### src/rtl/fft_stream_if.sv
// Stream bundle for fft_stream_core: real samples in, complex bins out,
// each side with its own valid/ready handshake.
interface fft_stream_if #(
    parameter int LOG2N = 4,
    parameter int DW    = 16
);
    logic                    in_valid;
    logic                    in_ready;
    logic signed [DW-1:0]    in_data;
    logic                    out_valid;
    logic                    out_ready;
    logic signed [DW-1:0]    out_re;
    logic signed [DW-1:0]    out_im;
    logic [LOG2N-1:0]        out_index;
    logic                    out_last;

    modport master (
        output in_valid, in_data, out_ready,
        input  in_ready, out_valid, out_re, out_im, out_index, out_last
    );

    modport slave (
        input  in_valid, in_data, out_ready,
        output in_ready, out_valid, out_re, out_im, out_index, out_last
    );
endinterface

### src/rtl/fft_stream_core.sv
// Streaming N-point radix-2 DIT FFT: buffers one real frame in bit-reversed
// order, runs one butterfly per cycle in place, then streams bins in natural order.
module fft_stream_core #(
    parameter int LOG2N = 4,
    parameter int DW    = 16,
    parameter int TW_W  = 16
) (
    input  logic        clk,
    input  logic        reset,
    fft_stream_if.slave bus,
    output logic        busy
);
    localparam int  N        = 1 << LOG2N;
    localparam int  HN       = N / 2;
    localparam int  JW       = LOG2N - 1;
    localparam int  PW       = DW + TW_W;
    localparam real PI       = 3.14159265358979323846;
    localparam real TW_UNITY = (2.0 ** (TW_W - 1)) - 1.0;
    localparam logic signed [DW-1:0] D_MAX = {1'b0, {(DW-1){1'b1}}};
    localparam logic signed [DW-1:0] D_MIN = {1'b1, {(DW-1){1'b0}}};

    typedef enum logic [1:0] {
        ST_LOAD    = 2'd0,
        ST_COMPUTE = 2'd1,
        ST_UNLOAD  = 2'd2
    } state_t;

    function automatic logic [LOG2N-1:0] bitrev(input logic [LOG2N-1:0] a);
        logic [LOG2N-1:0] r;
        for (int i = 0; i < LOG2N; i++) begin
            r[i] = a[LOG2N-1-i];
        end
        return r;
    endfunction

    function automatic int tw_round(input real v);
        if (v >= 0.0) return $rtoi(v + 0.5);
        else          return -$rtoi(0.5 - v);
    endfunction

    function automatic int tw_cos(input int k);
        return tw_round($cos(2.0 * PI * $itor(k) / $itor(N)) * TW_UNITY);
    endfunction

    // Imaginary part of e^(-j*2*pi*k/N), hence the negated sine
    function automatic int tw_nsin(input int k);
        return -tw_round($sin(2.0 * PI * $itor(k) / $itor(N)) * TW_UNITY);
    endfunction

    function automatic logic signed [DW-1:0] sat(input logic signed [DW+1:0] v);
        if (v > (DW+2)'(D_MAX))      return D_MAX;
        else if (v < (DW+2)'(D_MIN)) return D_MIN;
        else                         return v[DW-1:0];
    endfunction

    state_t                 state_r, state_s;
    logic [LOG2N-1:0]       cnt_r, idx_r;
    logic [3:0]             stage_r;
    logic [JW-1:0]          bfly_r;
    logic signed [DW-1:0]   mem_re_r [N];
    logic signed [DW-1:0]   mem_im_r [N];
    logic signed [TW_W-1:0] tw_re_s  [HN];
    logic signed [TW_W-1:0] tw_im_s  [HN];

    logic                   in_ready_s, accept_s, last_stage_s, last_bfly_s;
    logic [LOG2N-1:0]       half_s, j_ext_s, pos_s, top_s, bot_s;
    logic [3:0]             tw_shift_s;
    logic [JW-1:0]          tw_idx_s;
    logic signed [DW-1:0]   a_re_s, a_im_s, b_re_s, b_im_s;
    logic signed [TW_W-1:0] w_re_s, w_im_s;
    logic signed [PW-1:0]   m_rr_s, m_ii_s, m_ri_s, m_ir_s;
    logic signed [PW:0]     s_re_s, s_im_s, sh_re_s, sh_im_s;
    logic signed [DW+1:0]   p_re_s, p_im_s, sum_re_s, sum_im_s, dif_re_s, dif_im_s;
    logic signed [DW-1:0]   top_re_s, top_im_s, bot_re_s, bot_im_s;

    for (genvar k = 0; k < HN; k++) begin : g_tw
        assign tw_re_s[k] = TW_W'(tw_cos(k));
        assign tw_im_s[k] = TW_W'(tw_nsin(k));
    end

    assign in_ready_s   = (state_r == ST_LOAD) && !reset;
    assign accept_s     = in_ready_s && bus.in_valid;
    assign last_stage_s = (stage_r == 4'(LOG2N - 1));
    assign last_bfly_s  = last_stage_s && (bfly_r == {JW{1'b1}});

    // Butterfly addressing, twiddle lookup and complex arithmetic
    always_comb begin
        half_s     = LOG2N'(32'd1) << stage_r;
        j_ext_s    = {1'b0, bfly_r};
        pos_s      = j_ext_s & (half_s - LOG2N'(32'd1));
        top_s      = ((j_ext_s >> stage_r) << (stage_r + 4'd1)) + pos_s;
        bot_s      = top_s | half_s;
        tw_shift_s = 4'(LOG2N - 1) - stage_r;
        tw_idx_s   = JW'(pos_s << tw_shift_s);
        a_re_s     = mem_re_r[top_s];
        a_im_s     = mem_im_r[top_s];
        b_re_s     = mem_re_r[bot_s];
        b_im_s     = mem_im_r[bot_s];
        w_re_s     = tw_re_s[tw_idx_s];
        w_im_s     = tw_im_s[tw_idx_s];
        m_rr_s     = PW'(b_re_s) * PW'(w_re_s);
        m_ii_s     = PW'(b_im_s) * PW'(w_im_s);
        m_ri_s     = PW'(b_im_s) * PW'(w_re_s);
        m_ir_s     = PW'(b_re_s) * PW'(w_im_s);
        s_re_s     = (PW+1)'(m_rr_s) - (PW+1)'(m_ii_s);
        s_im_s     = (PW+1)'(m_ri_s) + (PW+1)'(m_ir_s);
        sh_re_s    = s_re_s >>> (TW_W - 1);
        sh_im_s    = s_im_s >>> (TW_W - 1);
        // W[0] is slightly below unity, so bypass keeps trivial butterflies exact
        if (tw_idx_s == '0) begin
            p_re_s = (DW+2)'(b_re_s);
            p_im_s = (DW+2)'(b_im_s);
        end else begin
            p_re_s = sh_re_s[DW+1:0];
            p_im_s = sh_im_s[DW+1:0];
        end
        sum_re_s = (DW+2)'(a_re_s) + p_re_s;
        sum_im_s = (DW+2)'(a_im_s) + p_im_s;
        dif_re_s = (DW+2)'(a_re_s) - p_re_s;
        dif_im_s = (DW+2)'(a_im_s) - p_im_s;
        top_re_s = sat(sum_re_s >>> 1);
        top_im_s = sat(sum_im_s >>> 1);
        bot_re_s = sat(dif_re_s >>> 1);
        bot_im_s = sat(dif_im_s >>> 1);
    end

    // Phase sequencing LOAD -> COMPUTE -> UNLOAD
    always_comb begin
        state_s = state_r;
        case (state_r)
            ST_LOAD: begin
                if (accept_s && (cnt_r == LOG2N'(N - 1))) state_s = ST_COMPUTE;
                else                                      state_s = ST_LOAD;
            end
            ST_COMPUTE: begin
                if (last_bfly_s) state_s = ST_UNLOAD;
                else             state_s = ST_COMPUTE;
            end
            ST_UNLOAD: begin
                if (bus.out_ready && (idx_r == LOG2N'(N - 1))) state_s = ST_LOAD;
                else                                           state_s = ST_UNLOAD;
            end
            default: state_s = ST_LOAD;
        endcase
    end

    // State register
    always_ff @(posedge clk) begin
        if (reset) state_r <= ST_LOAD;
        else       state_r <= state_s;
    end

    // Sample, butterfly and bin counters
    always_ff @(posedge clk) begin
        if (reset) begin
            cnt_r   <= '0;
            idx_r   <= '0;
            stage_r <= 4'd0;
            bfly_r  <= '0;
        end else begin
            case (state_r)
                ST_LOAD: begin
                    if (accept_s) cnt_r <= cnt_r + LOG2N'(32'd1);
                end
                ST_COMPUTE: begin
                    if (bfly_r == {JW{1'b1}}) begin
                        bfly_r  <= '0;
                        stage_r <= last_stage_s ? 4'd0 : stage_r + 4'd1;
                    end else begin
                        bfly_r  <= bfly_r + JW'(32'd1);
                    end
                end
                ST_UNLOAD: begin
                    if (bus.out_ready) idx_r <= idx_r + LOG2N'(32'd1);
                end
                default: begin
                    cnt_r <= '0;
                    idx_r <= '0;
                end
            endcase
        end
    end

    // Frame storage; deliberately not cleared by reset
    always_ff @(posedge clk) begin
        if (accept_s) begin
            mem_re_r[bitrev(cnt_r)] <= bus.in_data;
            mem_im_r[bitrev(cnt_r)] <= '0;
        end else if ((state_r == ST_COMPUTE) && !reset) begin
            mem_re_r[top_s] <= top_re_s;
            mem_im_r[top_s] <= top_im_s;
            mem_re_r[bot_s] <= bot_re_s;
            mem_im_r[bot_s] <= bot_im_s;
        end
    end

    // Output drive straight from state and array
    always_comb begin
        bus.in_ready  = in_ready_s;
        bus.out_valid = (state_r == ST_UNLOAD);
        busy          = (state_r == ST_COMPUTE);
        if (state_r == ST_UNLOAD) begin
            bus.out_re    = mem_re_r[idx_r];
            bus.out_im    = mem_im_r[idx_r];
            bus.out_index = idx_r;
            bus.out_last  = (idx_r == LOG2N'(N - 1));
        end else begin
            bus.out_re    = '0;
            bus.out_im    = '0;
            bus.out_index = '0;
            bus.out_last  = 1'b0;
        end
    end
endmodule

### src/flat_wrapper.sv
// flat-port wrapper written by rule: the top's interface ports become plain ports
module fft_stream_core_flat 
#(
    parameter int LOG2N = 4,
    parameter int DW    = 16,
    parameter int TW_W  = 16
)
  (clk, reset, busy, bus_in_valid, bus_in_data, bus_out_ready, bus_in_ready, bus_out_valid, bus_out_re, bus_out_im, bus_out_index, bus_out_last);
  fft_stream_if #(.LOG2N(LOG2N), .DW(DW)) bus_i ();
  input  logic clk;
  input  logic reset;
  output logic busy;
  input wire logic [$bits(bus_i.in_valid)-1:0] bus_in_valid;
  input wire logic [$bits(bus_i.in_data)-1:0] bus_in_data;
  input wire logic [$bits(bus_i.out_ready)-1:0] bus_out_ready;
  output wire logic [$bits(bus_i.in_ready)-1:0] bus_in_ready;
  output wire logic [$bits(bus_i.out_valid)-1:0] bus_out_valid;
  output wire logic [$bits(bus_i.out_re)-1:0] bus_out_re;
  output wire logic [$bits(bus_i.out_im)-1:0] bus_out_im;
  output wire logic [$bits(bus_i.out_index)-1:0] bus_out_index;
  output wire logic [$bits(bus_i.out_last)-1:0] bus_out_last;
  assign bus_i.in_valid = bus_in_valid;
  assign bus_i.in_data = bus_in_data;
  assign bus_i.out_ready = bus_out_ready;
  assign bus_in_ready = bus_i.in_ready;
  assign bus_out_valid = bus_i.out_valid;
  assign bus_out_re = bus_i.out_re;
  assign bus_out_im = bus_i.out_im;
  assign bus_out_index = bus_i.out_index;
  assign bus_out_last = bus_i.out_last;
  fft_stream_core #(.LOG2N(LOG2N), .DW(DW), .TW_W(TW_W)) u_core (.clk(clk), .reset(reset), .bus(bus_i), .busy(busy));
endmodule
### config.mk
export PLATFORM = asap7
export DESIGN_NAME = fft_stream_core_flat
export DESIGN_NICKNAME = d
export VERILOG_FILES = /design/src/rtl/fft_stream_if.sv /design/src/rtl/fft_stream_core.sv /design/src/flat_wrapper.sv
export SDC_FILE = /design/constraint.sdc
export NUM_CORES = 2
export LEC_CHECK = 0
export BUFFER_PORTS_ARGS = -buffer_cell BUFx2_ASAP7_75t_R
export CAP_MARGIN = 20
export CORE_MARGIN = 1
export CORE_UTILIZATION = 54
export CORNER = BC
export CTS_CLUSTER_SIZE = 40
export DETAILED_ROUTE_END_ITERATION = 7
export GPL_TIMING_DRIVEN = 0
export PLACE_DENSITY_LB_ADDON = 0.2
export SLEW_MARGIN = 20
export SYNTH_ARGS = -nofsm -noshare
export SYNTH_HDL_FRONTEND = slang
export SYNTH_SLANG_ARGS = --single-unit
export TNS_END_PERCENT = 50
### constraint.sdc
# times in ps, capacitances in fF
create_clock -name clk -period 1870 [get_ports clk]
set_input_delay 374 -clock clk [delete_from_list [all_inputs] [get_ports clk]]
set_output_delay 374 -clock clk [all_outputs]
set_load 2 [all_outputs]
# Word-level counts from Yosys, hierarchy flattened
# Memory sizes are Yosys's and may differ from the RTL's. A register that Yosys moved wholly into a read port is not among the register bits.
# Index checks and enable logic that the tools add are counted.
# word_totals
register_bits	17
rom_bits	256
output_inout_bits	40
elab_cells	111
inputBits	20
memories	4
mem_bits_rw	512
# op_classes
n_eq_ne	8
addsub	13
n_mux	43
mul	4
reduce_logical	16
n_lt_le_gt_ge	9
n_shift	4
bitwise_logic	5
# memory_table
memory	depth	width	rd	rd_clocked_by_memory_dff	write_ports	line	source
u_core.mem_im_r	16	16	3	1	2	fft_stream_core.sv:61	logic signed [DW-1:0] mem_im_r [N];
u_core.mem_re_r	16	16	3	1	2	fft_stream_core.sv:60	logic signed [DW-1:0] mem_re_r [N];
(no name shown)	8	16	1	0	0	fft_stream_core.sv:99	w_re_s = tw_re_s[tw_idx_s];
(no name shown)	8	16	1	0	0	fft_stream_core.sv:100	w_im_s = tw_im_s[tw_idx_s];
# ops
cell	count
$mux W16	16
$mul A16 B16 Y32	4
$gt A17 B16 Y1 const B	4
$lt A17 B16 Y1 const B	4
$mux W4	10
$add A16 B18 Y18	2
$mux W18	2
$sub A16 B18 Y18	2
$add A32 B32 Y33	1
$sub A32 B32 Y33	1
$reduce_or A16 Y1	2
$pmux W4 S2	2
$add A4 B1 Y4 const B	3
$mux W1	9
$eq A4 B4 Y1 const B	2
$logic_and A1 B1 Y1	6
$pmux W2 S3	1
$reduce_and A2 Y1	3
$add A4 B4 Y4	1
$and A3 B4 Y4	1
$eq A4 B2 Y1 const B	1
$ge A4 B4 Y1 const B	1
$mux W2	2
$not A3 Y4	1
other kinds (19)	21

# Logic depth before layout (Yosys ltp)
# logic_depth
depth_word	16
ltp_mapped	64
ltp_nobuf	54

# Least setup slack after synthesis
# OpenSTA, ideal clock, no wires.
# synth_path
path_kind	register to register
start	register u_core.stage_r[3]
end	memory u_core.mem_im_r[1][1]
setup_time_ps	15.2
slack_ps	489.6
path_stages_with_launch	61
path_buffers	13
arrival_time_ps	1365.2
required_time_ps	1854.8
period_less_slack_ps	1380.4
path_cell_list	DFFHQNx1 > BUFx4f > AND4x1 > BUFx3 > NOR2x2 > BUFx4f > BUFx2 > BUFx2 > BUFx2 > BUFx2 > BUFx2 > OA211x2 > OA21x2 > OR3x1 > BUFx2 > BUFx2 > BUFx2 > AND2x2 > [25 not listed] > FAx1 > FAx1 > INVx1 > OR3x1 > AO21x1 > AND5x1 > MAJx2 > AO211x2 > AO31x2 > AND4x1 > OA21x2 > OR3x1 > AO32x1 > BUFx3 > OA21x2 > BUFx2 > AND3x1 > OA31x2
# synth_rtl
item	line	source
start, declared	fft_stream_core.sv:58	logic [3:0] stage_r;
start signal, assigned	fft_stream_core.sv:168	stage_r <= last_stage_s ? 4'd0 : stage_r + 4'd1;
end, declared	fft_stream_core.sv:61	

==> impl_metrics.tcl <==
set metrics [dict create \
    grt_max_degree 29 \
    synth_cell_types 52 \
    num-fill-cells 12000 \
    avgSynthCellArea_um2 0.112 \
    crit_required_ps 1937 \
    hold_start "u_core.mem_im_r[15][15]" \
    setup_violations 0 \
    cts_sinks 533 \
    hp-class "register to register" \
    avgViaCountPerCell 10.1 \
    syn_to_final_growth_pct 2.79 \
    final_antenna_net_count 0 \
    nNetsFinal 11600 \
    status "complete, no violations" \
    syn_inst 10600 \
    drtPass1Iterations 8 \
    path_clk_slew_ps 19 \
    die_h_um 48.9 \
    fin_skew_ps 13.8 \
    tightest_slew_ps 136 \
    drive_gt1_share_pct 36.5 \
    synthXorXnorAreaFrac_pct 8.01 \
    rows 173 \
    period_share_pct 93.0 \
    die_x_um 48.9 \
    hold_viol 0 \
    slew_headroom_pct 57.5 \
    drc 0 \
    clk_latency_ps 81 \
    yosysWarnings 1 \
    async_reset_ff_share_pct 0 \
    htreeDepth 1 \
    wl_mm 52.7 \
    critPathMaxStageDelay_ps 60 \
    crit_path_start_kind "register" \
    io_pins 60 \
    ys_top_cells_by_count "INVx1 (1791), NAND2x1 (996), FAx1 (883), OA211x2 (804), BUFx2 (779)" \
    wl_per_cell_um 4.72 \
    tritoncts "built" \
    cp.arrival_ps 1806 \
    worstPathMaxFanout 10 \
    root_buffer "BUFx16f" \
    grt_usage_pct 25.3 \
    critPathLaunch "u_core.stage_r[3]" \
    synth_area_mm2 0.00119 \
    grt_pass1_vias 94200 \
    numCtsBuffers 27 \
    tns_ps 0 \
    yosysTopAreaCellShare_pct 15.2 \
    endpoint_kind "register" \
    rsz0062_at_grt "no" \
    yosys.area_share.adder_pct 16.9 \
    synth_comb_area_leader "compound AO/OA/AOI/OAI gates" \
    antennaDiodeCount 0 \
    slew_violations 0 \
    dieArea_mm2 0.00239 \
    cts_resized 0 \
    grt_overflow 0 \
    max_freq_mhz 575 \
    core_region_area_mm2 0.00219 \
    yosys.cell_count.top_type "INVx1" \
    yosys.area.top_type "FAx1" \
    io_buffers 59 \
    post-dp-hpwl_mm 43.1 \
    cts_buffer_depth 3 \
    drv_cap 0 \
    first_iter_violations 4200 \
    ys_seq_area_share_pct 13.1 \
    place.gp.congestion 0.841 \
    critPathKind "register to register" \
    initial_core_util_pct 54.3 \
    cts_setup_buffers 0 \
    period_minus_slack_ps 1739 \
    vias 112000 \
    ys_ff_latch 533 \
    synth_area_leaders "FAx1 (15%), DFFHQNx1 (13%), OA211x2 (7.9%)" \
    rr_startpoint "u_core.stage_r[3]" \
    cts_hold_buf 0 \
    grt_pass1_wl_mm 69.1 \
    synth_nets 11500 \
    ys.flop_type "DFFHQNx1" \
    synth-simple-area-share_pct 22.4 \
    synth-compound-area-share_pct 27.7 \
    cpMaxStageDelayCell "FAx1" \
]
-- registers in the layout, summed over array words and instances (netlist names), named ones only --
register / flops
u_core.stage_r: 4
u_core.cnt_r: 4
u_core.state_r: 2
u_core.mem_re_r: 256
u_core.bfly_r: 3
u_core.mem_im_r: 256
u_core.idx_r: 4
-- final cells by class --
type / instances / area [um2] / area share, %
Buffer: 849 / 63.9 / 5.23
Clock buffer: 36 / 13.7 / 1.12
Multi-Input combinational cell: 7439 / 892 / 72.9
Clock inverter: 14 / 2.51 / 0.205
Inverter: 1792 / 78.4 / 6.41
Timing Repair Buffer: 59 / 4.30 / 0.352
Sequential cell: 533 / 155 / 12.7
Tap cell: 433 / 12.6 / 1.03
-- cells in the final DEF (no fill, tap or decap), types with 16 or more instances in the layout --
cell,n
AO222x2,18
BUFx24,26
MAJx2,156
OR4x1,27
FAx1,883
AO31x2,18
NAND2x1,996
XOR2x2,168
DFFHQNx1,533
OA211x2,804
OA31x2,38
OA221x2,17
NAND3x1,16
AO22x1,92
OR2x2,195
INVx1,1791
AOI211x1,44
OR3x1,442
NOR2x1,435
AOI22x1,33
AND4x1,43
OAI21x1,91
AO32x1,79
AO211x2,31
AO21x2,19
BUFx3,47
AND3x1,294
XNOR2x2,423
AO21x1,643
AOI21x1,91
OA222x2,34
OAI22x1,29
BUFx2,839
OA21x2,482
AO221x1,210
AND2x2,520
-- per-stage QoR --
| step | hold slack (ps) | util (%) | cell area, um2 | setup WS [ps] | instances |
|---|---|---|---|---|---|
| detailed placement | 35.7 | 55.1 | 1210 | 182 | 11100 |
| CTS | 35.9 | 55.8 | 1220 | 178 | 11200 |
| global placement | 35.5 | 55.1 | 1210 | 191 | 11100 |
| finish | 36.4 | 55.8 | 1220 | 131 | 11200 |
| floorplan | 34.5 | - | 1190 | 490 | 10600 |
| global route | 37.9 | 55.8 | 1220 | 109 | 11200 |
-- layer usage --
layer | vias to the layer above | global-route usage [%] | wire length, um
M1 | 33500 | - | -
M7 | - | 0.221 | 111
M2 | 59000 | 46.1 | 12600
M5 | 507 | 17.8 | 6580
M4 | 3922 | 13.8 | 10100
M3 | 15300 | 47.9 | 22800
M6 | 81 | 0.201 | 403
-- cell families after synthesis --
| family | count (synthesis) |
|---|---|
| flops | 533 |
| compound gates | 2805 |
| fa+ha+maj | 1039 |
| buf+inv | 2641 |
| simple gates | 3001 |
| xor+xnor | 594 |
-- path summary, 6_finish.rpt --
path | to | slack (ps) | cells after the start
max | u_core.mem_im_r[14][1] | 131 | 60
min | u_core.mem_im_r[15][15] | 36 | 1
max reg2reg | u_core.mem_im_r[14][1] | 131 | 60
min reg2reg | u_core.mem_im_r[15][15] | 36 | 1
-- worst max-delay path, delay by kind of cell, from the launching register on --
family	cells	cell delay [ps]
buf+inv	22	541
fa+ha+maj	10	406
simple gates	12	296
compound gates	13	286
xor+xnor	3	93
flops	1	39
Power is not shown: default switching activity piles up to over one toggle a cycle in this logic, so the estimate is an artifact.
